`src/rtl/uarttx_pkg.sv`:
```
// -----------------------------------------------------------------------------
// uarttx_pkg
// Shared definitions for the memory-mapped 8N1 UART transmitter:
//   - transmit FSM state encoding
//   - register word offsets (address bit 1)
//   - CTRL and STATUS bit positions
//   - parity helper
// Optional feature macro: UARTTX_PARITY_EN (adds the PARITY state).
// -----------------------------------------------------------------------------
package uarttx_pkg;

    typedef enum logic [2:0] {
        ST_IDLE   = 3'd0,
        ST_START  = 3'd1,
        ST_DATA   = 3'd2,
`ifdef UARTTX_PARITY_EN
        ST_PARITY = 3'd4,
`endif
        ST_STOP   = 3'd3
    } tx_state_e;

    // Word offset within the register block, selected by address bit 1.
    localparam logic OFF_DATA = 1'b0;   // DATA (lane 0) / CTRL (lane 1)
    localparam logic OFF_DIV  = 1'b1;   // DIV[7:0] (lane 0) / DIV[15:8] (lane 1)

    // CTRL byte bit positions.
    localparam int CTRL_TXEN    = 0;
    localparam int CTRL_IE      = 1;
    localparam int CTRL_PEN     = 2;
    localparam int CTRL_ODD     = 3;
    localparam int CTRL_OVF_CLR = 7;    // write-one-to-clear OVF, never stored

    // STATUS byte bit positions.
    localparam int STAT_NOT_FULL = 0;
    localparam int STAT_EMPTY    = 1;
    localparam int STAT_IDLE     = 2;
    localparam int STAT_OVF      = 3;

    // Even parity of the byte, inverted for odd parity.
    function automatic logic parity_of(input logic [7:0] data, input logic odd);
        return (^data) ^ odd;
    endfunction

endpackage

```
`src/rtl/uarttx_fifo.sv`:
```
// -----------------------------------------------------------------------------
// uarttx_fifo
// Synchronous circular-buffer FIFO. Pointers carry one extra wrap bit so that
// full and empty are distinguishable. Read data is presented combinationally
// from the head entry so a pop can capture it on the same edge.
// A push while full is accepted only if a pop happens in the same cycle.
// Ports:
//   clk      - clock, all state on posedge
//   reset    - asynchronous, active-low
//   push_i   - write request (wdata_i)
//   pop_i    - remove head entry (ignored when empty)
//   wdata_i  - data to push
//   rdata_o  - head entry
//   full_o   - no free entries
//   empty_o  - no stored entries
// -----------------------------------------------------------------------------
module uarttx_fifo #(
    parameter int DEPTH = 4,
    parameter int WIDTH = 8
) (
    input  logic             clk,
    input  logic             reset,
    input  logic             push_i,
    input  logic             pop_i,
    input  logic [WIDTH-1:0] wdata_i,
    output logic [WIDTH-1:0] rdata_o,
    output logic             full_o,
    output logic             empty_o
);

    localparam int AW = $clog2(DEPTH);

    logic [AW:0]      wr_ptr_q, wr_ptr_d;
    logic [AW:0]      rd_ptr_q, rd_ptr_d;
    logic [WIDTH-1:0] mem_q [DEPTH];
    logic [DEPTH-1:0] entry_we;
    logic [AW-1:0]    wr_idx, rd_idx;
    logic             do_push, do_pop;

    assign wr_idx  = wr_ptr_q[AW-1:0];
    assign rd_idx  = rd_ptr_q[AW-1:0];

    assign empty_o = (wr_ptr_q == rd_ptr_q);
    assign full_o  = (wr_ptr_q[AW] != rd_ptr_q[AW]) && (wr_idx == rd_idx);

    assign do_pop  = pop_i & ~empty_o;
    // A simultaneous pop frees the slot the push needs.
    assign do_push = push_i & (~full_o | do_pop);

    assign wr_ptr_d = do_push ? wr_ptr_q + 1'b1 : wr_ptr_q;
    assign rd_ptr_d = do_pop  ? rd_ptr_q + 1'b1 : rd_ptr_q;

    generate
        for (genvar gi = 0; gi < DEPTH; gi++) begin : g_we
            assign entry_we[gi] = do_push && (wr_idx == AW'(gi));
        end
    endgenerate

    // Storage carries no reset; only the pointers define validity.
    always_ff @(posedge clk) begin
        for (int i = 0; i < DEPTH; i++) begin
            if (entry_we[i]) begin
                mem_q[i] <= wdata_i;
            end
        end
    end

    assign rdata_o = mem_q[rd_idx];

    always_ff @(posedge clk or negedge reset) begin
        if (!reset) begin
            wr_ptr_q <= '0;
            rd_ptr_q <= '0;
        end else begin
            wr_ptr_q <= wr_ptr_d;
            rd_ptr_q <= rd_ptr_d;
        end
    end

endmodule

```
`src/rtl/uarttx.sv`:
```
// -----------------------------------------------------------------------------
// uarttx
// Memory-mapped 8N1 UART transmitter on the CPU data bus.
//   BASE+0 lane 0 : DATA write pushes a byte into the TX FIFO
//   BASE+0 lane 1 : CTRL  bit0 TXEN, bit1 IE, bit7 write-1 clears OVF
//                   (with UARTTX_PARITY_EN also bit2 PEN, bit3 ODD)
//   BASE+0 read   : {CTRL, STATUS}  STATUS bit0 not-full, bit1 empty,
//                   bit2 shifter idle, bit3 OVF (sticky)
//   BASE+2        : DIV, bit time = DIV+1 clocks, lanes written independently
// Optional feature macro: UARTTX_PARITY_EN (parity bit between DATA and STOP).
// Ports:
//   clk         - system clock
//   reset       - asynchronous, active-low
//   dread_addr  - CPU read address
//   dread_data  - registered read data, valid one cycle after dread_addr
//   dwrite_addr - CPU write address
//   dwrite_data - write data, lane 0 = [7:0], lane 1 = [15:8]
//   dwrite_en   - byte-lane write enables
//   txd         - serial output, idle high
//   interrupt   - IE & FIFO empty, registered
// -----------------------------------------------------------------------------
module uarttx
    import uarttx_pkg::*;
#(
    parameter logic [15:0] BASE       = 16'h0040,
    parameter int          FIFO_DEPTH = 4
) (
    input  logic        clk,
    input  logic        reset,
    input  logic [15:0] dread_addr,
    output logic [15:0] dread_data,
    input  logic [15:0] dwrite_addr,
    input  logic [15:0] dwrite_data,
    input  logic [1:0]  dwrite_en,
    output logic        txd,
    output logic        interrupt
);

    // ---------------------------------------------------------------- decode
    logic wr_hit, rd_hit;
    logic push_req, ctrl_we, div_lo_we, div_hi_we;

    assign wr_hit    = (dwrite_addr[15:2] == BASE[15:2]);
    assign rd_hit    = (dread_addr[15:2]  == BASE[15:2]);
    assign push_req  = wr_hit && (dwrite_addr[1] == OFF_DATA) && dwrite_en[0];
    assign ctrl_we   = wr_hit && (dwrite_addr[1] == OFF_DATA) && dwrite_en[1];
    assign div_lo_we = wr_hit && (dwrite_addr[1] == OFF_DIV)  && dwrite_en[0];
    assign div_hi_we = wr_hit && (dwrite_addr[1] == OFF_DIV)  && dwrite_en[1];

    // Byte address bit 0 plays no part in decode.
    logic unused_addr_bits;
    assign unused_addr_bits = dread_addr[0] ^ dwrite_addr[0];

    // ------------------------------------------------------------------ FIFO
    logic       fifo_pop, fifo_full, fifo_empty;
    logic [7:0] fifo_rdata;

    uarttx_fifo #(
        .DEPTH (FIFO_DEPTH),
        .WIDTH (8)
    ) u_fifo (
        .clk     (clk),
        .reset   (reset),
        .push_i  (push_req),
        .pop_i   (fifo_pop),
        .wdata_i (dwrite_data[7:0]),
        .rdata_o (fifo_rdata),
        .full_o  (fifo_full),
        .empty_o (fifo_empty)
    );

    // ------------------------------------------------------------- registers
    logic        txen_q, txen_d;
    logic        ie_q, ie_d;
    logic        ovf_q, ovf_d;
    logic [15:0] div_q, div_d;
`ifdef UARTTX_PARITY_EN
    logic        pen_q, pen_d;
    logic        odd_q, odd_d;
`endif

    always_comb begin
        txen_d = txen_q;
        ie_d   = ie_q;
        div_d  = div_q;
        ovf_d  = ovf_q;
`ifdef UARTTX_PARITY_EN
        pen_d  = pen_q;
        odd_d  = odd_q;
`endif
        if (ctrl_we) begin
            txen_d = dwrite_data[8 + CTRL_TXEN];
            ie_d   = dwrite_data[8 + CTRL_IE];
`ifdef UARTTX_PARITY_EN
            pen_d  = dwrite_data[8 + CTRL_PEN];
            odd_d  = dwrite_data[8 + CTRL_ODD];
`endif
        end
        if (div_lo_we) begin
            div_d[7:0] = dwrite_data[7:0];
        end
        if (div_hi_we) begin
            div_d[15:8] = dwrite_data[15:8];
        end
        if (ctrl_we && dwrite_data[8 + CTRL_OVF_CLR]) begin
            ovf_d = 1'b0;
        end
        // A fresh overflow in the same cycle as a clear still gets recorded.
        if (push_req && fifo_full && !fifo_pop) begin
            ovf_d = 1'b1;
        end
    end

    always_ff @(posedge clk or negedge reset) begin
        if (!reset) begin
            txen_q <= 1'b0;
            ie_q   <= 1'b0;
            ovf_q  <= 1'b0;
            div_q  <= 16'h0000;
        end else begin
            txen_q <= txen_d;
            ie_q   <= ie_d;
            ovf_q  <= ovf_d;
            div_q  <= div_d;
        end
    end

`ifdef UARTTX_PARITY_EN
    always_ff @(posedge clk or negedge reset) begin
        if (!reset) begin
            pen_q <= 1'b0;
            odd_q <= 1'b0;
        end else begin
            pen_q <= pen_d;
            odd_q <= odd_d;
        end
    end
`endif

    // ------------------------------------------------------------------- FSM
    tx_state_e   state_q, state_d;
    logic [15:0] cnt_q, cnt_d;
    logic [2:0]  idx_q, idx_d;
    logic [7:0]  shift_q, shift_d;
    logic        txd_q, txd_d;
    logic        can_start, bit_done, frame_start;
`ifdef UARTTX_PARITY_EN
    logic        frame_pen_q, frame_odd_q;
`endif

    assign can_start = txen_q && !fifo_empty;
    assign bit_done  = (cnt_q == 16'd0);

    always_comb begin
        state_d     = state_q;
        cnt_d       = cnt_q;
        idx_d       = idx_q;
        shift_d     = shift_q;
        txd_d       = 1'b1;
        frame_start = 1'b0;
        fifo_pop    = 1'b0;

        // Bit timer: reloading from the live DIV at every boundary lets a
        // mid-frame DIV change take effect from the next bit.
        if (state_q != ST_IDLE) begin
            cnt_d = bit_done ? div_q : cnt_q - 16'd1;
        end

        case (state_q)
            ST_IDLE: begin
                txd_d = 1'b1;
                if (can_start) begin
                    frame_start = 1'b1;
                end
            end
            ST_START: begin
                txd_d = 1'b0;
                if (bit_done) begin
                    state_d = ST_DATA;
                    idx_d   = 3'd0;
                end
            end
            ST_DATA: begin
                txd_d = shift_q[idx_q];
                if (bit_done) begin
                    idx_d = idx_q + 3'd1;
                    if (idx_q == 3'd7) begin
`ifdef UARTTX_PARITY_EN
                        state_d = frame_pen_q ? ST_PARITY : ST_STOP;
`else
                        state_d = ST_STOP;
`endif
                    end
                end
            end
`ifdef UARTTX_PARITY_EN
            ST_PARITY: begin
                txd_d = parity_of(shift_q, frame_odd_q);
                if (bit_done) begin
                    state_d = ST_STOP;
                end
            end
`endif
            ST_STOP: begin
                txd_d = 1'b1;
                if (bit_done) begin
                    // Chain straight into the next frame so queued bytes go
                    // out with no idle gap between stop and start bits.
                    if (can_start) begin
                        frame_start = 1'b1;
                    end else begin
                        state_d = ST_IDLE;
                    end
                end
            end
            default: begin
                state_d = ST_IDLE;
            end
        endcase

        if (frame_start) begin
            fifo_pop = 1'b1;
            shift_d  = fifo_rdata;
            cnt_d    = div_q;
            idx_d    = 3'd0;
            state_d  = ST_START;
        end
    end

    // txd is registered from the current state, so the line trails the FSM
    // by one clock; every bit still lasts exactly DIV+1 clocks.
    always_ff @(posedge clk or negedge reset) begin
        if (!reset) begin
            state_q <= ST_IDLE;
            cnt_q   <= 16'd0;
            idx_q   <= 3'd0;
            shift_q <= 8'd0;
            txd_q   <= 1'b1;
        end else begin
            state_q <= state_d;
            cnt_q   <= cnt_d;
            idx_q   <= idx_d;
            shift_q <= shift_d;
            txd_q   <= txd_d;
        end
    end

`ifdef UARTTX_PARITY_EN
    // Parity mode is frozen for the whole frame at the pop.
    always_ff @(posedge clk or negedge reset) begin
        if (!reset) begin
            frame_pen_q <= 1'b0;
            frame_odd_q <= 1'b0;
        end else if (frame_start) begin
            frame_pen_q <= pen_q;
            frame_odd_q <= odd_q;
        end
    end
`endif

    // ----------------------------------------------------- read and interrupt
    logic [7:0]  status, ctrl_rd;
    logic [15:0] rdata_q, rdata_d;
    logic        irq_q, irq_d;

    always_comb begin
        status                = 8'h00;
        status[STAT_NOT_FULL] = ~fifo_full;
        status[STAT_EMPTY]    = fifo_empty;
        status[STAT_IDLE]     = (state_q == ST_IDLE);
        status[STAT_OVF]      = ovf_q;

        ctrl_rd               = 8'h00;
        ctrl_rd[CTRL_TXEN]    = txen_q;
        ctrl_rd[CTRL_IE]      = ie_q;
`ifdef UARTTX_PARITY_EN
        ctrl_rd[CTRL_PEN]     = pen_q;
        ctrl_rd[CTRL_ODD]     = odd_q;
`endif

        rdata_d = 16'h0000;
        if (rd_hit) begin
            rdata_d = (dread_addr[1] == OFF_DIV) ? div_q : {ctrl_rd, status};
        end

        irq_d = ie_q & fifo_empty;
    end

    always_ff @(posedge clk or negedge reset) begin
        if (!reset) begin
            rdata_q <= 16'h0000;
            irq_q   <= 1'b0;
        end else begin
            rdata_q <= rdata_d;
            irq_q   <= irq_d;
        end
    end

    assign dread_data = rdata_q;
    assign txd        = txd_q;
    assign interrupt  = irq_q;

endmodule

```
`config.mk`:
```
export PLATFORM = ihp-sg13g2
export DESIGN_NAME = uarttx
export DESIGN_NICKNAME = d
export VERILOG_FILES = /design/src/rtl/uarttx_pkg.sv /design/src/rtl/uarttx_fifo.sv /design/src/rtl/uarttx.sv
export SDC_FILE = /design/constraint.sdc
export NUM_CORES = 1
export LEC_CHECK = 0
export ABC_CLOCK_PERIOD_IN_PS = 2200
export BUFFER_PORTS_ARGS = -buffer_cell sg13g2_buf_2
export CAP_MARGIN = 30
export CORE_MARGIN = 22
export CORE_UTILIZATION = 57
export DETAILED_ROUTE_END_ITERATION = 8
export GPL_TIMING_DRIVEN = 0
export PLACE_DENSITY_LB_ADDON = 0.25
export SYNTH_ARGS = -nofsm -noshare
export SYNTH_HDL_FRONTEND = slang
export SYNTH_HIERARCHICAL = 1
export SYNTH_SLANG_ARGS = --single-unit
export TNS_END_PERCENT = 50
```
`constraint.sdc`:
```
create_clock -name clk -period 2.2 [get_ports clk]
set_input_delay 0.22 -clock clk [delete_from_list [all_inputs] [get_ports clk]]
set_output_delay 0.22 -clock clk [all_outputs]
set_load 0.05 [all_outputs]
```
==> results.yml, run 1 <==
status:
  outcome: "complete, but fails checks"
  violations: "max-fanout violations"
synthesis:
  synth_area_um2: 8989
  synth_cell_types: 34
  postSynthCellCount: 428
  yosysSeqAreaShare_pct: 56.68
  synth_seq_cells: 104
  avgSynthCellArea_um2: 21.00
  ys.warnings.count: 4
sta:
  max_freq_mhz: 481.4
  fin_crit_sh_pct: 94.43
  period_minus_slack_ps: 2077
  slew_violations: 0
  finalHoldViolations: 0
  skew_ps: 3.914
  setup_viol: 0
  layout_setup_ws_ps: 122.5
  worstMarginPinSlew_ps: 374.6
  drv_fanout: 1
  slew_headroom_pct: 85.06
  whs_ps: 73.61
clock_network:
  clockRootBuffer: "buf_4"
  clk_latency_ps: 340
  cts_num_sinks: 104
  cts_tree: "done"
  cts_made_buffers: 17
  clock_path_buffers: 2
  clk_pin_slew_ps: 40
  cts_max_level: 4
final_layout:
  final_util_pct: 67.83
  antenna_cells: 0
  final-instance-count-excl-fill: 587
  multi_input_area_um2: 3609
  seq_area_um2: 5095
  layout_common_cells: "dfrbpq_1, buf_2, mux2_1, buf_1, nand3_1"
  nets: 633
  area_delta_synth_final_pct: 17.92
  final_common_cell: "dfrbpq_1"
  n_fill_cell: 715
  drive_gt1_share_pct: 18.74
route:
  top_layer_used: "Metal5"
  drtPass1Iterations: 4
  dr_wl_metal4_um: 800
  avgViaCountPerCell: 6.332
  wire_per_inst_um: 27.66
  drc: 0
  metal2Wirelength_mm: 9.071
  routed_wl_mm: 16.24
  drt_iter0_drc: 189
  wl_metal3_mm: 6.333
  postRouteAntennaNets: 0
  vias: 3717
critical_path:
  crit_type: "reg -> reg"
  cp-start-kind: "flop"
  arrival_ps: 2300
  critical_path_required_ps: 2420
  critical_path.max_fanout: 8
  crit_path_end_kind: "flop"
power_and_ir_drop:
  total_power_w: 0.004372
  leakage_nw: 379.2
  power_density_nw_per_um2: 412.4
  peakVddDrop_mv: 5.745
floorplan:
  num_tap_cells: 0
  die_h_um: 169.6
  core.rowCount: 33
  start_util_pct: 57.52
  die_area_um2: 28760
  io_pins: 70
  die_x_um: 169.6
  core_area_um2: 15630
min_path:
  hold_class: "in -> reg"
global_route:
  grt_max_degree: 17
  grtUsageTotal_pct: 7.615
  grt-ovfl-total: 0
  grt_pass1_wl_mm: 25.04
  antenna_found_initial: 0
  grt_pass1_vias: 3803
place:
  place_congestion: 0.4770
  place_ws_ps: -444.3
  hpwlAfterDp_mm: 12.61
  dpl.cell_count: 553
  io_buffers: 67
run:
  drv_cap: 0
-- cells in the mapped netlist --
master / n / area, um2
a21o_1: 3 / 38.10
mux4_1: 10 / 381.0
a22oi_1: 1 / 10.85
buf_8: 1 / 23.59
and4_1: 3 / 43.55
mux2_1: 59 / 1070
nor3_2: 1 / 16.33
xor2_1: 3 / 43.55
a21oi_1: 17 / 154.2
nor4_1: 9 / 97.98
nor4_2: 2 / 43.55
buf_4: 3 / 43.55
nand4_1: 11 / 119.8
nand3_1: 34 / 308.4
a221oi_1: 4 / 58.06
and3_1: 8 / 101.6
nor2_1: 24 / 174.2
dfrbpq_1: 104 / 5095
nand2_2: 1 / 10.89
nand3b_1: 5 / 63.50
nor2b_1: 3 / 27.22
nand2b_1: 3 / 27.22
tiehi: 1 / 7.258
or4_1: 6 / 87.09
inv_1: 18 / 97.98
or3_1: 2 / 25.40
xnor2_1: 7 / 101.6
buf_1: 11 / 79.83
or2_1: 4 / 36.29
nor3_1: 12 / 108.9
nand2_1: 19 / 137.9
o21ai_1: 13 / 117.9
buf_2: 7 / 63.50
and2_1: 19 / 172.4
-- through the flow --
stage	instance area, um2	TNS, ps
after floorplan	9214	0
after global placement	9821	-1906
after detailed placement	10020	-10420
after CTS	10550	0
after global routing	10600	-24.24
final	10600	0
-- logic make-up (layout without fill, tap and decap cells) --
kind of cell / after synthesis / count (layout) / synth area share, %
simple gates: 166 / 166 / 17.82
flops: 104 / 104 / 56.68
mux: 69 / 69 / 16.15
buf+inv: 40 / 168 / 3.432
compound gates: 38 / 38 / 4.218
xor+xnor: 10 / 10 / 1.615
other cells: 1 / 32 / 0.08074
-- critical path, stage by stage, from the launching register on --
cell	delay, ps
dfrbpq_1	220
or4_1	250
nor4_2	190
nand4_1	170
a21o_1	180
buf_8	90
buf_4	110
inv_2	50
inv_1	30
and4_1	70
buf_4	90
nor3_2	90
buf_2	100
buf_4	130
mux2_1	180
-- final timing paths --
path	start	endpoint	slack (ps)	depth (start not counted)
setup / recovery	cnt_q[10]$_DFFE_PN0P_	u_fifo/mem_q[3][7]$_DFFE_PP_	120	14
hold / removal	dwrite_data[10]	div_q[10]$_DFFE_PN0P_	70	2
setup reg to reg	cnt_q[10]$_DFFE_PN0P_	u_fifo/mem_q[3][7]$_DFFE_PP_	120	14
hold reg to reg	u_fifo/wr_ptr_q[2]$_DFFE_PN0P_	u_fifo/wr_ptr_q[2]$_DFFE_PN0P_	280	1
max in group asynchronous	reset	dread_data[15]$_DFF_PN0_	1330	5
min in group asynchronous	reset	ovf_q$_DFFE_PN0P_	200	2
-- registers in the layout, summed over array words and instances (netlist names) --
signal / count
cnt_q: 16
ie_q: 1
idx_q: 3
u_fifo/mem_q: 32
div_q: 16
dread_data: 16
txd: 1
u_fifo/rd_ptr_q: 3
state_q: 2
u_fifo/wr_ptr_q: 3
ovf_q: 1
txen_q: 1
shift_q: 8
interrupt: 1
-- metal layers --
layer | GRT usage, % | up-vias
Metal5 | 0 | -
Metal2 | 20.76 | 1670
Metal3 | 10.89 | 125
Metal1 | - | 1916
Metal4 | 0 | 6
-- final cells by class --
cell class                      instances  area share, %
Inverter                               18         0.9586
Clock inverter                          8         0.4108
Tie cell                               32          2.191
Timing Repair Buffer                  103          8.644
Multi-Input combinational cell        283          34.05
Sequential cell                       104          48.07
Clock buffer                           17          3.697
Buffer                                 22          1.986
-- power by group --
group	switching [W]	internal (W)
registers	0.0000660	0.00269
logic	0.000369	0.000231
clock network	0.000460	0.000560
total	0.000895	0.00348
-- repair_timing --
action / 4_1_cts / 5_1_grt
setup endpoints to repair: 33 / 32
pin swaps: 8 / 6
gates resized for setup: 5 / 6
hold buffers: 0 / 0
setup buffers: 5 / 4
Note: power is estimated with default switching activity, not from simulation.
==> run 2: changes to the inputs <==
CORE_UTILIZATION = 45   (was 57)
==> run 2 against run 1 <==
Effect of this change:
- the run still ends with max-fanout violations unresolved
- final cell count stayed put
- critical path depth unchanged
- register-to-register slack gained 40 ps
- routed wire length grew 2.8%
- design area increased by 3.3%
- utilization shrank 12 points
- sequential share of layout area is 1.5 points lower
- via count shrank 1.8%
- die area is 19% higher
- clock power grew 62%
- sequential power hardly changed
- flip-flop and latch count stayed put
- largest cell class unchanged
- largest power group unchanged
==> results.yml, run 2 (same netlist as run 1, synthesis figures left out) <==
power_and_ir_drop:
  total_power_w: 0.005000
  leakage_nw: 619.2
  peakVddDrop_mv: 10.25
  power_density_nw_per_um2: 456.6
critical_path:
  cp_common_cell: "buf_4"
  critPathBufInv: 7
  cp-start-kind: "flop"
  critical-path-max-stage-delay_ps: 230
  critical_path_required_ps: 2380
  arrival_ps: 2220
  cp_top_family: "simple AND/OR/NAND/NOR gates"
  crit_type: "reg -> reg"
  critPathLaunch: "cnt_q[10]$_DFFE_PN0P_"
  slowest_stage: "or4_1"
  critical_path.max_fanout: 8
  cp_cell_sequence: "or4_1 > nor4_2 > nand4_1 > a21o_1 > buf_8 > buf_4 > inv_2 > inv_1 > and4_1 > buf_4 > nor3_1 > buf_2 > buf_4 > mux2_1"
  reg2reg_from: "cnt_q[10]$_DFFE_PN0P_"
  crit_path_end_kind: "flop"
final_layout:
  area_delta_synth_final_pct: 21.82
  nets: 633
  largest_reg_flops: 32
  n_fill_cell: 1032
  fin_area_um2: 10950
  regMostFlops: "u_fifo/mem_q"
  drive_gt1_share_pct: 18.57
  antenna_cells: 0
  final_util_pct: 55.48
  layout_common_cells: "dfrbpq_1, buf_2, mux2_1, buf_1, nand3_1"
  final_common_cell: "dfrbpq_1"
route:
  dr_wl_metal4_um: 394
  avgViaCountPerCell: 6.218
  postRouteAntennaNets: 0
  drc: 0
  drt_iter0_drc: 222
  metal2Wirelength_mm: 9.486
  wl_metal3_mm: 6.811
  top_layer_used: "Metal4"
  drtPass1Iterations: 4
  vias: 3650
  routed_wl_mm: 16.69
  wire_per_inst_um: 28.44
sta:
  rsz0062_at_grt: "no"
  whs_ps: 121.7
  setup_viol: 0
  skew_ps: 11.00
  max_freq_mhz: 489.8
  worstMarginPinSlew_ps: 394.8
  drv_fanout: 1
  period_minus_slack_ps: 2042
  slew_headroom_pct: 84.25
  layout_setup_ws_ps: 158.2
  slew_violations: 0
  finalHoldViolations: 0
  fin_crit_sh_pct: 92.81
clock_network:
  cts_num_sinks: 104
  clock_path_buffers: 2
  cts_tree: "done"
  clk_pin_slew_ps: 30
  clk_latency_ps: 300
  cts_max_level: 4
  clockRootBuffer: "buf_8"
  postCtsHoldBufs: 0
  cts_made_buffers: 17
global_route:
  grt_pass1_vias: 3843
  grt_pass1_wl_mm: 25.73
  grt_max_degree: 17
  grt-ovfl-total: 0
  grtUsageTotal_pct: 6.583
  antenna_found_initial: 0
place:
  io_buffers: 67
  hpwlAfterDp_mm: 12.78
  dpl_cell_area_um2: 10010
  place_congestion: 0.4772
  place_ws_ps: -509.6
floorplan:
  core_area_um2: 19740
  start_util_pct: 45.54
  num_tap_cells: 0
  die_h_um: 185.3
  die_area_um2: 34350
  core.rowCount: 37
  die_x_um: 185.3
  io_pins: 70
min_path:
  min_from: "dwrite_data[10]"
  hold_class: "in -> reg"
status:
  violations: "max-fanout violations"
  outcome: "complete, but fails checks"
run:
  drv_cap: 0
==> run 2: repair_timing <==
action,4_1_cts,5_1_grt
pin swaps,7,5
setup buffers,5,5
setup endpoints to repair,33,28
resized for setup,6,4
==> run 2: routing by layer <==
| layer | up-vias | GRT usage [%] |
|---|---|---|
| Metal3 | 67 | 9.824 |
| Metal2 | 1673 | 17.33 |
| Metal4 | 0 | 0.09316 |
| Metal5 | - | 0 |
| Metal1 | 1910 | - |
==> run 2: cell type report <==
class                           count  area (um2)  share of cell area, %
Sequential cell                   104        5095                  46.53
Multi-Input combinational cell    283        3602                  32.89
Timing Repair Buffer              103       916.3                  8.368
Clock buffer                       17       749.3                  6.843
Tie cell                           32       232.2                  2.121
Buffer                             22       210.5                  1.922
Inverter                           18       101.6                 0.9279
Clock inverter                      8       43.55                 0.3977
==> run 2: worst paths after layout <==
kind,end,slack (ps),cells past startpoint
setup / recovery,u_fifo/mem_q[3][2]$_DFFE_PP_,160,14
hold / removal,div_q[10]$_DFFE_PN0P_,120,2
setup reg to reg,u_fifo/mem_q[3][2]$_DFFE_PP_,160,14
hold reg to reg,dread_data[11]$_DFF_PN0_,290,1
max in group asynchronous,dread_data[15]$_DFF_PN0_,1380,4
min in group asynchronous,cnt_q[7]$_DFFE_PN0P_,270,2
==> run 2: through the flow <==
stage	cells	TNS, ps
floorplan	459	0
global placement	526	-2034
detailed placement	552	-11050
CTS	582	0
global route	587	0
finish	587	0
==> run 2: report_power, final <==
part	switching (W)	internal, W
combinational	0.000363	0.000233
sequential	0.0000661	0.00269
clock	0.000548	0.00110
total	0.000977	0.00402
